File: config.mk
export PLATFORM = ihp-sg13g2
export DESIGN_NAME = alu_exerciser
export DESIGN_NICKNAME = d
export VERILOG_FILES = /design/src/rtl/alu_exerciser_pkg.sv /design/src/rtl/alu_ref_model.sv /design/src/rtl/alu_exerciser.sv
export SDC_FILE = /design/constraint.sdc
export NUM_CORES = 1
export LEC_CHECK = 0
export BUFFER_PORTS_ARGS = -buffer_cell sg13g2_buf_2
export CAP_MARGIN = 0
export CORE_MARGIN = 25
export CORE_UTILIZATION = 52
export DETAILED_ROUTE_END_ITERATION = 10
export GPL_TIMING_DRIVEN = 1
export PLACE_DENSITY = 0.84
export RECOVER_POWER = 50
export SYNTH_ARGS = -nofsm -noshare
export SYNTH_HDL_FRONTEND = slang
export SYNTH_SLANG_ARGS = --single-unit
File: constraint.sdc
create_clock -name clk -period 1.6 [get_ports clk]
set_input_delay 0.16 -clock clk [delete_from_list [all_inputs] [get_ports clk]]
set_output_delay 0.16 -clock clk [all_outputs]
set_load 0.02 [all_outputs]
File: src/rtl/alu_exerciser_pkg.sv
// Shared types and constants for the ALU self-test exerciser.
// FSM encoding, ALU function codes and the last vector index.
package alu_exerciser_pkg;

  typedef enum logic [2:0] {
    S_IDLE,
    S_DRIVE,
    S_SETTLE,
    S_CHECK,
    S_DONE
  } state_t;

  localparam logic [1:0] OP_ADD  = 2'b00;
  localparam logic [1:0] OP_SUB  = 2'b01;
  localparam logic [1:0] OP_XOR  = 2'b10;
  localparam logic [1:0] OP_XNOR = 2'b11;

  localparam logic [9:0] VEC_LAST = 10'd1023;

endpackage

File: src/rtl/alu_ref_model.sv
// Golden model of the 4-bit add/sub/xor ALU.
// Purely combinational; result is mod 16.
module alu_ref_model
  import alu_exerciser_pkg::*;
(
  input  logic [3:0] x,
  input  logic [3:0] y,
  input  logic [1:0] f,
  output logic [3:0] exp_res
);

  always_comb begin
    exp_res = '0;
    unique case (f)
      OP_ADD:  exp_res = x + y;
      OP_SUB:  exp_res = x + ~y + 4'd1;
      OP_XOR:  exp_res = x ^ y;
      OP_XNOR: exp_res = x ^ ~y;
      default: exp_res = '0;
    endcase
  end

endmodule

File: src/rtl/alu_exerciser.sv
// Sweeps all 1024 operand/function vectors through the ALU
// and checks the synchronised result against the golden model.
module alu_exerciser
  import alu_exerciser_pkg::*;
#(
  parameter int SETTLE_CYCLES = 4,
  parameter int ERR_CNT_W     = 11
) (
  input  logic                 clk,
  input  logic                 rst_n,
  input  logic                 start,
  input  logic                 abort,
  input  logic [3:0]           res,
  output logic [3:0]           op_x,
  output logic [3:0]           op_y,
  output logic [1:0]           op_f,
  output logic                 busy,
  output logic                 done,
  output logic                 pass,
  output logic [ERR_CNT_W-1:0] err_cnt,
  output logic                 fail_valid,
  output logic [9:0]           fail_idx,
  output logic [3:0]           fail_got
);

  localparam int CNT_W = (SETTLE_CYCLES > 2) ? $clog2(SETTLE_CYCLES) : 1;
  localparam logic [CNT_W-1:0] CNT_LAST = CNT_W'(SETTLE_CYCLES - 1);

  state_t                 state;
  logic [9:0]             idx;
  logic [CNT_W-1:0]       cnt;
  logic [3:0]             res_q1;
  logic [3:0]             res_s;
  logic [3:0]             golden;
  logic                   mismatch;
  logic                   running;
  logic [ERR_CNT_W-1:0]   err_nxt;

  alu_ref_model u_ref (
    .x       (op_x),
    .y       (op_y),
    .f       (op_f),
    .exp_res (golden)
  );

  // res is asynchronous to clk
  always_ff @(posedge clk or negedge rst_n) begin
    if (!rst_n) begin
      res_q1 <= '0;
      res_s  <= '0;
    end else begin
      res_q1 <= res;
      res_s  <= res_q1;
    end
  end

  assign running  = (state == S_DRIVE) || (state == S_SETTLE) ||
                    (state == S_CHECK);
  assign mismatch = (res_s != golden);
  assign err_nxt  = (mismatch && (err_cnt != '1)) ?
                    err_cnt + 1'b1 : err_cnt;

  always_ff @(posedge clk or negedge rst_n) begin
    if (!rst_n) begin
      state      <= S_IDLE;
      idx        <= '0;
      cnt        <= '0;
      op_x       <= '0;
      op_y       <= '0;
      op_f       <= '0;
      busy       <= 1'b0;
      done       <= 1'b0;
      pass       <= 1'b0;
      err_cnt    <= '0;
      fail_valid <= 1'b0;
      fail_idx   <= '0;
      fail_got   <= '0;
    end else if (abort && running) begin
      state <= S_IDLE;
      busy  <= 1'b0;
      done  <= 1'b0;
      op_x  <= '0;
      op_y  <= '0;
      op_f  <= '0;
    end else begin
      unique case (state)
        S_IDLE, S_DONE: begin
          if (start) begin
            state      <= S_DRIVE;
            idx        <= '0;
            err_cnt    <= '0;
            fail_valid <= 1'b0;
            fail_idx   <= '0;
            fail_got   <= '0;
            done       <= 1'b0;
            pass       <= 1'b0;
            busy       <= 1'b1;
          end
        end
        S_DRIVE: begin
          op_x  <= idx[3:0];
          op_y  <= idx[7:4];
          op_f  <= idx[9:8];
          cnt   <= '0;
          state <= S_SETTLE;
        end
        S_SETTLE: begin
          if (cnt == CNT_LAST) begin
            state <= S_CHECK;
          end else begin
            cnt <= cnt + 1'b1;
          end
        end
        S_CHECK: begin
          if (mismatch) begin
            err_cnt <= err_nxt;
            if (!fail_valid) begin
              fail_valid <= 1'b1;
              fail_idx   <= idx;
              fail_got   <= res_s;
            end
          end
          if (idx == VEC_LAST) begin
            state <= S_DONE;
            busy  <= 1'b0;
            done  <= 1'b1;
            pass  <= (err_nxt == '0);
            op_x  <= '0;
            op_y  <= '0;
            op_f  <= '0;
          end else begin
            idx   <= idx + 1'b1;
            state <= S_DRIVE;
          end
        end
        default: state <= S_IDLE;
      endcase
    end
  end

endmodule
# Word-level counts from Yosys, hierarchy flattened
# Cells that the tools add are included.
# op_classes
n_mux	42
reduce_logical	20
bitwise_logic	4
n_eq_ne	20
n_addsub	6
# ops
operator	n
10-bit two-way mux	4
10-bit case mux with 2 select lines	2
11-bit two-way mux	3
4-bit two-way mux	6
4-bit case mux with 2 select lines	3
11-bit case mux with 2 select lines	1
4-bit case mux with 4 select lines	1
3-bit two-way mux	4
3-bit case mux with 4 select lines	1
4-bit AND reduction	3
11-bit by 1-bit adder with 11-bit output (second input constant)	1
11-bit zero test	1
11-bit != test (second input constant)	1
10-bit by 1-bit adder with 10-bit output (second input constant)	1
10-bit == test (second input constant)	1
2-bit != test (second input constant)	5
4-bit adder	2
1-bit two-way mux	8
1-bit case mux with 2 select lines	4
2-bit case mux with 2 select lines	2
4-bit bitwise XOR	2
2-bit == test (second input constant)	3
3-bit by 2-bit == test with 1-bit output (second input constant)	2
2-bit two-way mux	3
other kinds (21)	28
# totals
out_inout_bits	39
regBits	62
in_bits	8

# Logic depth before layout (Yosys ltp)
# Gate-level depths: netlist of the first run.
# depth
ltp_word	10
ltp_mapped	11
depth_no_buf	9

# By module
# Synthesis of the first run repeated with hierarchy kept, for this count alone.
# unflattened
cells_unflattened	358
area_unflattened_um2	5880.3
# by_module_without_submodules
module	area_each_um2	cells_per_inst	n_inst
alu_exerciser	5475.7	320	1
alu_ref_model	404.6	38	1

# Least setup slack after synthesis of the first run
# No wires, ideal clock.
# synth_path
path_kind	reg-to-reg
from	register op_x[1]
to	register err_cnt[5]
arrival_time_ns	1.631
stages_incl_launch_ff	12
n_path_buf	2
setup_time_ns	0.127
synth_period_minus_slack_ns	1.758
slack_ns	-0.158
cell_sequence	dfrbpq_1 -> xor2_1 -> xnor2_1 -> mux2_1 -> and4_1 -> or4_1 -> nand2_2 -> buf_8 -> and2_1 -> buf_4 -> nand4_1 -> a22oi_1
# synth_between
elab_chain_len	8
word_cells_on_any_way	13
# synth_rtl
element	line_no	rtl
from (decl)	alu_exerciser.sv:14	output logic [3:0] op_x,
from (signal assigned)	alu_exerciser.sv:101	op_x <= idx[3:0];
4-bit adder	alu_ref_model.sv:16	OP_SUB: exp_res = x + ~y + 4'd1;
4-bit by 1-bit adder with 4-bit output	alu_ref_model.sv:16	
4-bit case mux with 4 select lines (*)	alu_ref_model.sv:14	unique case (f)
4-bit != test (*)	alu_exerciser.sv:59	assign mismatch = (res_s != golden);
1-bit logical AND	alu_exerciser.sv:60	assign err_nxt = (mismatch && (err_cnt != '1)) ?
11-bit two-way mux	alu_exerciser.sv:60	
11-bit two-way mux	alu_exerciser.sv:115	if (mismatch) begin
11-bit case mux with 2 select lines	alu_exerciser.sv:86	unique case (state)
to (signal assigned)	alu_exerciser.sv:116	err_cnt <= err_nxt;
to (decl)	alu_exerciser.sv:20	output logic [ERR_CNT_W-1:0] err_cnt,
# Mark *: on every way between the ends. The rest lies on a longest branch, timed or not. The select of a mux whose other input is x is not followed.
# A chain may end at the register's enable or synchronous reset.

# Worst setup path after layout of the first run
# layout_path
from	register op_x[1]
to	register fail_idx[2]
# layout_between
elab_chain_len	6
word_cells_on_any_way	9
# layout_rtl
element	line_no	rtl
4-bit adder	alu_ref_model.sv:16	
4-bit by 1-bit adder with 4-bit output	alu_ref_model.sv:16	
4-bit case mux with 4 select lines (*)	alu_ref_model.sv:14	
4-bit != test (*)	alu_exerciser.sv:59	
2-bit != test (no source line) (*)	--	
5-bit AND reduction (no source line) (*)	--	
to (signal assigned)	alu_exerciser.sv:119	fail_idx <= idx;
to (decl)	alu_exerciser.sv:22	output logic [9:0] fail_idx,
# Mark *: on every way between the ends. The rest lies on a longest branch, timed or not.

==> out/results.txt, run 1 <==
Status - finished with violations
Failing checks - fanout limit, setup timing
Placed cell area - 6870 um^2
Pre-antenna DRT Iters - 4
Data required time of the critical path - 1.80 ns
Top cells by count, synth - 62 x dfrbpq_1, 30 x and2_1, 30 x nor2_1
Yosys top cell area share - 50.5%
Antenna viol nets, final - 0
CTS tree - built
Die width - 158 um
Taps Inserted - 0
Grt ovf - 0
FP Rows - 28
Diodes inserted - 0
Final nets - 512
IR drop worst, VDD - 5.84 mV
Final setup margin - -0.293 ns
Hold Vio Cnt, Final - 0
Internal power - 0.00370 W
Logic pwr share - 23.3%
CP peak stage delay - 0.26 ns
Synth top area cells - dfrbpq_1 51%, a21o_1 4.9%, and2_1 4.5%
Cells on worst reg2reg path - 10
Syn Std Cell Area - 6010 um^2
R2R Path End - fail_idx[2]
Pwr dens - 630 nW/um^2
First-pass GRT wire length - 20.6 mm
Register area share after synthesis - 50.5%
Slew margin rel. - 90.5%
Yosys top cell by area - dfrbpq_1
Vias post-DR - 3223
Mapped Nets - 367
Max-fanout violation count - 1
Hold endpoint - idx[8]
Worst hold path depth - 2
Max cap viols - 0
Worst path slowest cell - or4_1
Register bit total from synthesis - 62
# setup viols final - 27
Min-Delay Path Class - in2reg
Area Growth Syn to Fin - 28.2%
Worst Hold Launch - start
Final wirelength - 13.4 mm
Initial antenna violation count - 0
Worst-Margin Slew - 0.237 ns
Crit start category - flop
Clock Power Share - 27.2%
Final Wtd Congestion - 0.472
CTS Buffer Depth - 2
Net switching power - 0.00116 W
Flop2flop setup slack - -0.29 ns
Synth warn - 1
CP endpoint kind - flop
Clock root buffer - buf_4
Tmin final - 1.89 ns
P_leak - 286 nW
Crit share post-route - 118%
Ys flop type - dfrbpq_1
DRC viols - 0
Vert. Die Dim - 158 um
Max Fclk - 528 MHz
Post-Syn Area per Cell - 16.7 um^2
All-layer global routing usage - 7.49%
Die Area - 24800 um^2
CTS Buf Count - 17
IO Count - 47
Vias/cell - 6.23
Initial Utilization - 53.1%
# H-tree levels - 4
Port bufs - 46
Mapped Cells - 359
Core Footprint - 11300 um^2
Post-route cell area - 7710 um^2
Net Sw Frac - 23.9%
Sequential power share - 49.5%
Crit Path Max Fanout - 8
Slew Limit Fails - 0
Dpl hpwl - 9.40 mm
CP cell instances - xor2_1, xnor2_1, mux2_1, and4_1, or4_1, nand2_2, and3_2, buf_8, and2_1, a21o_1
Reg-to-Reg Start - op_x[1]
Setup Skew - 0.00490 ns
Critical setup path kind - reg2reg
Largest net degree at the start of global routing - 17
Vias in the first global route - 3123
Yosys cell types - 31
Clock Latency Late Sink - 0.33 ns
Setup TNS - -6.39 ns
Most numerous cell in the Yosys netlist - dfrbpq_1
WL/cell - 25.9 um
Clock slew at reported path FFs - 0.03 ns
Number of clock sinks - 62
First-iteration detailed-routing DRC count - 230
RSZ-0062 raised after global routing - yes
Crit path arrival time - 2.09 ns
Share of cells above drive strength 1 - 19.5%
-- cell families (layout without fill, tap and decap cells) --
| kind of cell | after synthesis | in the layout | synth area share, % |
|---|---|---|---|
| simple gates | 154 | 154 | 23.1 |
| compound gates | 84 | 84 | 14.9 |
| flops | 62 | 62 | 50.5 |
| buf+inv | 35 | 193 | 4.74 |
| mux | 15 | 15 | 4.53 |
| xor+xnor | 9 | 9 | 2.17 |
-- critical path: cells and delay by family, from the launching register on --
| family | cells | cell delay [ns] |
|---|---|---|
| muxes | 1 | 0.22 |
| buffers and inverters | 1 | 0.10 |
| DFF | 1 | 0.20 |
| xor gates and xnor gates | 2 | 0.40 |
| and+or+nand+nor | 5 | 0.74 |
| AOI/OAI and AO/OA | 1 | 0.10 |
-- repair_timing --
action / in CTS / in global routing
hold buffers: 4 / 0
endpoints found under the hold margin: 4 / 0
gates resized for setup: 6 / 27
pin swaps: 13 / 28
setup buffers: 10 / 11
setup endpoints to repair: 36 / 44
-- cell type report --
class,count,area (um^2)
Fill cell,518,3620
Inverter,16,87.1
Clock buffer,30,486
Multi-Input combinational cell,262,2750
Clock inverter,2,10.9
Sequential cell,62,3040
Timing Repair Buffer,145,1340
-- state kept, by name (all words and copies together) (netlist names) --
name / cells
fail_idx: 10
done: 1
state: 3
busy: 1
op_y: 4
op_f: 2
cnt: 2
idx: 10
res_q1: 4
res_s: 4
err_cnt: 11
fail_got: 4
fail_valid: 1
pass: 1
op_x: 4
-- worst max path at each step --
stage / start / to
3_5_place_dp: res_s[1] / err_cnt[3]
5_1_grt: op_x[1] / fail_idx[2]
4_1_cts: res_s[1] / err_cnt[7]
3_3_place_gp: res_s[1] / err_cnt[3]
2_1_floorplan: op_x[1] / err_cnt[5]
6_report: op_x[1] / fail_idx[2]
-- placed cells by master, fill, tap and decap left out, types with 5 or more instances in the layout --
| master | netlist | routed |
|---|---|---|
| nor3_1 | 10 | 9 |
| buf_2 | 3 | 52 |
| inv_1 | 16 | 18 |
| a21o_1 | 23 | 22 |
| nand3_1 | 9 | 9 |
| nor2b_1 | 16 | 14 |
| dfrbpq_1 | 62 | 59 |
| xnor2_1 | 7 | 7 |
| nand2b_1 | 5 | 5 |
| a21oi_1 | 19 | 16 |
| mux2_1 | 15 | 15 |
| nand2_2 | 1 | 5 |
| a22oi_1 | 10 | 10 |
| buf_8 | 2 | 25 |
| nand2_1 | 23 | 19 |
| nor2_1 | 30 | 29 |
| buf_1 | 11 | 92 |
| o21ai_1 | 26 | 26 |
| and2_1 | 30 | 28 |
| and3_1 | 8 | 6 |
| a221oi_1 | 5 | 5 |
| or2_1 | 7 | 7 |
-- power groups by stage --
stage               clock network (W)  logic (W)  registers, W
floorplan                           0   0.000609       0.00247
global placement                    0   0.000947       0.00241
detailed placement                  0   0.000980       0.00242
CTS                           0.00133    0.00102       0.00240
global route                  0.00142    0.00124       0.00242
finish                        0.00132    0.00113       0.00240
-- per-stage QoR --
step	power, W	instances	setup slack, ns	hold WS (ns)	util, %
2_1_floorplan	0.00308	359	-0.0918	0.184	-
3_3_place_gp	0.00336	463	-0.183	0.187	60.7
3_5_place_dp	0.00340	463	-0.297	0.186	60.7
4_1_cts	0.00474	507	-0.178	0.00635	66.4
5_1_grt	0.00508	517	-0.374	-0.0157	68.0
6_report	0.00486	517	-0.293	0.0155	68.0
-- layer usage --
metal	up-vias	part of all wire, %	routed length, um	GRT usage, %
Metal5	-	0.36	48	0
Metal4	5	7.7	1030	0.243
Metal3	150	38	5070	10.3
Metal2	1470	54	7260	20.7
Metal1	1598	-	-	-
Note: power is estimated with default switching activity, not from simulation.
==> inputs of run 2 (changes only) <==
--- a/config.mk
+++ b/config.mk
@@ -5,13 +5,13 @@
 export SDC_FILE = /design/constraint.sdc
 export NUM_CORES = 1
 export LEC_CHECK = 0
-export BUFFER_PORTS_ARGS = -buffer_cell sg13g2_buf_2
+export BUFFER_PORTS_ARGS = -buffer_cell sg13g2_buf_4
 export CAP_MARGIN = 0
 export CORE_MARGIN = 25
-export CORE_UTILIZATION = 52
+export CORE_UTILIZATION = 58
 export DETAILED_ROUTE_END_ITERATION = 10
 export GPL_TIMING_DRIVEN = 1
-export PLACE_DENSITY = 0.84
+export PLACE_DENSITY = 0.88
 export RECOVER_POWER = 50
 export SYNTH_ARGS = -nofsm -noshare
 export SYNTH_HDL_FRONTEND = slang
==> constraint.sdc (replaced) <==
create_clock -name clk -period 2 [get_ports clk]
set_input_delay 0.2 -clock clk [delete_from_list [all_inputs] [get_ports clk]]
set_output_delay 0.2 -clock clk [all_outputs]
set_load 0.02 [all_outputs]
==> out/results.txt, run 2 (synthesis gave the netlist of run 1 again) <==
Max reg flops - 11
Taps Inserted - 0
Final wirelength - 12.0 mm
Die width - 152 um
Port bufs - 46
WL/cell - 26.5 um
Cells on worst reg2reg path - 10
Max cap viols - 0
First-iteration detailed-routing DRC count - 288
All-layer global routing usage - 7.21%
Crit share post-route - 94.3%
Commonest non-fill, non-tap cell in the layout - dfrbpq_1
Placed cell area - 6710 um^2
Area Growth Syn to Fin - 20.2%
RSZ-0062 raised after global routing - yes
Core Footprint - 9950 um^2
Share of cells above drive strength 1 - 13.5%
Largest net degree at the start of global routing - 17
Metal2 Wirelength - 6.58 mm
Crit Path Max Fanout - 4
# setup viols final - 0
Diodes inserted - 0
Vias post-DR - 2900
Hold endpoint - idx[8]
Clock root buffer - buf_4
Worst Hold Launch - start
Placed cells - 416
Setup Skew - 0.00280 ns
Top flop regs - err_cnt x11, fail_idx x10, idx x10
Status - finished with violations
Vert. Die Dim - 152 um
Antenna viol nets, final - 0
Fin util - 72.6%
Clock Latency Late Sink - 0.33 ns
Vias in the first global route - 2912
Die Area - 23000 um^2
Max-fanout violation count - 1
Grt ovf - 0
Failing checks - fanout limit
CP endpoint kind - flop
Slew margin rel. - 90.3%
Biggest register - err_cnt
Pre-antenna DRT Iters - 4
Commonest cells after routing, fill and taps aside - 60 x dfrbpq_1, 45 x buf_1, 38 x buf_4, 30 x nor2_1, 30 x and2_1
Vias/cell - 6.43
Hold Vio Cnt, Final - 0
IR drop worst, VDD - 4.80 mV
R2R Path End - err_cnt[6]
Number of clock sinks - 62
# H-tree levels - 4
Worst hold path depth - 2
CTS Buf Count - 17
Final Wtd Congestion - 0.462
Tmin final - 1.89 ns
IO Count - 47
Worst-Margin Slew - 0.244 ns
Cell Count, Final, Fillers Out - 451
FP Rows - 26
Initial antenna violation count - 0
Crit path arrival time - 2.10 ns
CTS Buffer Depth - 2
Slew Limit Fails - 0
Metal3 wire length - 4.91 mm
Crit start category - flop
Max Fclk - 530 MHz
Pwr dens - 507 nW/um^2
Data required time of the critical path - 2.21 ns
Metal4 WL post-DR - 457 um
Min-Delay Path Class - in2reg
Dpl hpwl - 8.92 mm
Post-route cell area - 7230 um^2
First-pass GRT wire length - 18.9 mm
CTS tree - built
Critical setup path kind - reg2reg
DRC viols - 0
Reg-to-Reg Start - op_x[1]
Flop2flop setup slack - 0.11 ns
Clock slew at reported path FFs - 0.03 ns
P_leak - 221 nW
Final nets - 459
Initial Utilization - 60.4%
## run 2: worst max-delay path, stage by stage (launching register included)
cell and delay, ns:
dfrbpq_2 0.19, xor2_1 0.15, xnor2_1 0.20, mux2_1 0.21
and4_1 0.09, or4_1 0.25, a22oi_1 0.21, buf_1 0.13
and2_1 0.12, and2_1 0.11, mux2_1 0.10
## run 2: timing repair
item,in CTS,in global routing
hold endpoints to repair,4,0
setup buffers,0,12
hold buffers,4,0
gates resized for setup,0,7
endpoints found under the setup margin,0,24
## run 2: cell type report
class                   instances  area [um^2]
inverters                      16         87.1
clock buffers                  17          392
fillers                       441         2730
multi-input cells             262         2690
flip-flops and latches         62         3040
repair buffers                 92         1010
clock inverters                 2         10.9
## run 2: power by group
group	internal (W)	switching, W	total [W]
Clock	0.000605	0.000343	0.000948
Combinational	0.000336	0.000444	0.000780
Sequential	0.00185	0.0000792	0.00193
## run 2: per-stage QoR
step                hold slack (ns)  total power [W]  setup WS, ns  TNS, ns
finish                       0.0506          0.00366         0.115        0
global route                 0.0291          0.00382       -0.0408   -0.317
CTS                          0.0458          0.00364        0.0356        0
detailed placement            0.185          0.00269        0.0536        0
global placement              0.184          0.00266         0.170        0
floorplan                     0.184          0.00245         0.242        0
## run 2: how the worst max path moves through the flow
stage / slack, ns / cells after the start / from / to
6_report: 0.11 / 10 / op_x[1] / err_cnt[6]
5_1_grt: -0.04 / 11 / idx[1] / op_y[3]
4_1_cts: 0.04 / 10 / op_x[1] / err_cnt[3]
3_5_place_dp: 0.05 / 10 / op_x[1] / err_cnt[3]
3_3_place_gp: 0.17 / 10 / op_x[1] / pass
2_1_floorplan: 0.24 / 11 / op_x[1] / err_cnt[5]
## run 2: per-layer routing
metal	up-vias	global-route usage, %	part of all wire, %
Metal5	-	0	0
Metal4	0	0.193	3.8
Metal3	94	10.4	41
Metal1	1479	-	-
Metal2	1327	19.2	55
==> inputs of run 3 (changes only) <==
--- a/config.mk
+++ b/config.mk
@@ -12,7 +12,7 @@
 export DETAILED_ROUTE_END_ITERATION = 10
 export GPL_TIMING_DRIVEN = 1
 export PLACE_DENSITY = 0.88
-export RECOVER_POWER = 50
+export RECOVER_POWER = 100
 export SYNTH_ARGS = -nofsm -noshare
 export SYNTH_HDL_FRONTEND = slang
 export SYNTH_SLANG_ARGS = --single-unit
==> out/results.txt, run 3 (synthesis gave the netlist of run 1 again) <==
Status - finished with violations
Failing checks - fanout limit
Worst hold path depth - 2
Clock Latency Late Sink - 0.33 ns
Worst-Margin Slew - 0.245 ns
Port bufs - 46
Hold endpoint - idx[8]
IR drop worst, VDD - 5.64 mV
Commonest non-fill, non-tap cell in the layout - buf_1
Tmin final - 1.90 ns
Crit share post-route - 94.9%
CTS Buf Count - 17
CTS tree - built
Vias post-DR - 2906
CP cell instances - xor2_1, xnor2_1, mux2_1, and4_1, or4_1, a22oi_1, buf_1, and2_1, and2_1, mux2_1
Worst Hold Launch - start
FP Rows - 26
Max cap viols - 0
Final nets - 459
Die Area - 23000 um^2
Pwr dens - 515 nW/um^2
CP endpoint kind - flop
Cells on worst reg2reg path - 10
# setup viols final - 0
Die width - 152 um
Antenna viol nets, final - 0
Area Growth Syn to Fin - 16.9%
WL/cell - 26.5 um
Setup Skew - 0.00258 ns
Post-route cell area - 7030 um^2
Core Footprint - 9950 um^2
Final wirelength - 12.0 mm
Max Fclk - 527 MHz
Max reg flops - 11
Vias in the first global route - 2912
First-pass GRT wire length - 18.9 mm
Min-Delay Path Class - in2reg
Flop2flop setup slack - 0.10 ns
Clock root buffer - buf_4
IO Count - 47
CTS Buffer Depth - 2
First-iteration detailed-routing DRC count - 276
Biggest register - err_cnt
P_leak - 226 nW
Initial Utilization - 60.4%
Family with the most delay on the worst path - simple AND/OR/NAND/NOR gates
Number of cells on the critical path - 10
Slew Limit Fails - 0
# H-tree levels - 4
Pre-antenna DRT Iters - 4
Critical setup path kind - reg2reg
Clock slew at reported path FFs - 0.03 ns
Final Wtd Congestion - 0.462
CP peak stage delay - 0.25 ns
Placed cell area - 6710 um^2
Top flop regs - err_cnt x11, fail_idx x10, idx x10
Initial antenna violation count - 0
Crit Path Max Fanout - 4
Max-fanout violation count - 1
Worst path slowest cell - or4_1
R2R Path End - err_cnt[6]
RSZ-0062 raised after global routing - yes
WP buf/inv - 1
# fillers - 461
Crit start category - flop
Vias/cell - 6.44
DRC viols - 0
Share of cells above drive strength 1 - 7.54%
Vert. Die Dim - 152 um
Slew margin rel. - 90.2%
Number of clock sinks - 62
All-layer global routing usage - 7.21%
Total power - 0.00362 W
Hold slack - 0.0534 ns
Taps Inserted - 0
Hold Vio Cnt, Final - 0
Reg-to-Reg Start - op_x[1]
Commonest cells after routing, fill and taps aside - 72 x buf_1, 60 x dfrbpq_1, 30 x nor2_1, 30 x and2_1, 26 x o21ai_1
Diodes inserted - 0
Data required time of the critical path - 2.21 ns
Crit path arrival time - 2.11 ns
Fin util - 70.6%
Grt ovf - 0
Dpl hpwl - 8.92 mm
Largest net degree at the start of global routing - 17
==> run 3: repair_timing <==
action | in CTS | in global routing
endpoints found under the hold margin | 4 | 0
endpoints found under the setup margin | 0 | 24
setup buffers | 0 | 12
gates resized for setup | 0 | 7
hold buffers | 4 | 0
==> run 3: per-stage QoR <==
step	cells	worst slack, ns	setup TNS, ns
floorplan	359	0.242	0
global placement	416	0.170	0
detailed placement	416	0.0536	0
CTS	439	0.0356	0
global route	451	-0.0407	-0.317
finish	451	0.101	0
==> run 3: area by class of cell <==
type                    count  area, um^2  area share, %
multi-input cells         262        2690           38.3
flip-flops and latches     62        3040           43.3
inverters                  16        87.1           1.24
clock inverters             2        10.9          0.155
clock buffers              17         392           5.57
repair buffers             92         809           11.5
==> run 3: worst max-delay path by stage <==
| stage | startpoint | endpoint | slack (ns) |
|---|---|---|---|
| 6_report | op_x[1] | err_cnt[6] | 0.10 |
| 2_1_floorplan | op_x[1] | err_cnt[5] | 0.24 |
| 3_3_place_gp | op_x[1] | pass | 0.17 |
| 5_1_grt | idx[1] | op_y[3] | -0.04 |
| 3_5_place_dp | op_x[1] | err_cnt[3] | 0.05 |
| 4_1_cts | op_x[1] | err_cnt[3] | 0.04 |
==> run 3: worst register-to-register path, stage delays in order (launching register included) <==
cell and delay, ns:
dfrbpq_2 0.19, xor2_1 0.15, xnor2_1 0.20, mux2_1 0.22, and4_1 0.10, or4_1 0.25
a22oi_1 0.21, buf_1 0.13, and2_1 0.12, and2_1 0.11, mux2_1 0.10
==> run 3: layer usage <==
| layer | track usage [%] | vias up | wire [um] |
|---|---|---|---|
| Metal1 | - | 1476 | - |
| Metal5 | 0 | - | 23 |
| Metal4 | 0.193 | 4 | 467 |
| Metal2 | 19.2 | 1322 | 6600 |
| Metal3 | 10.4 | 104 | 4860 |
==> run 3: power by group <==
group | total (W) | internal (W) | switching [W]
combinational | 0.000749 | 0.000307 | 0.000442
sequential | 0.00193 | 0.00185 | 0.0000771
clock | 0.000944 | 0.000604 | 0.000339
total | 0.00362 | 0.00276 | 0.000859
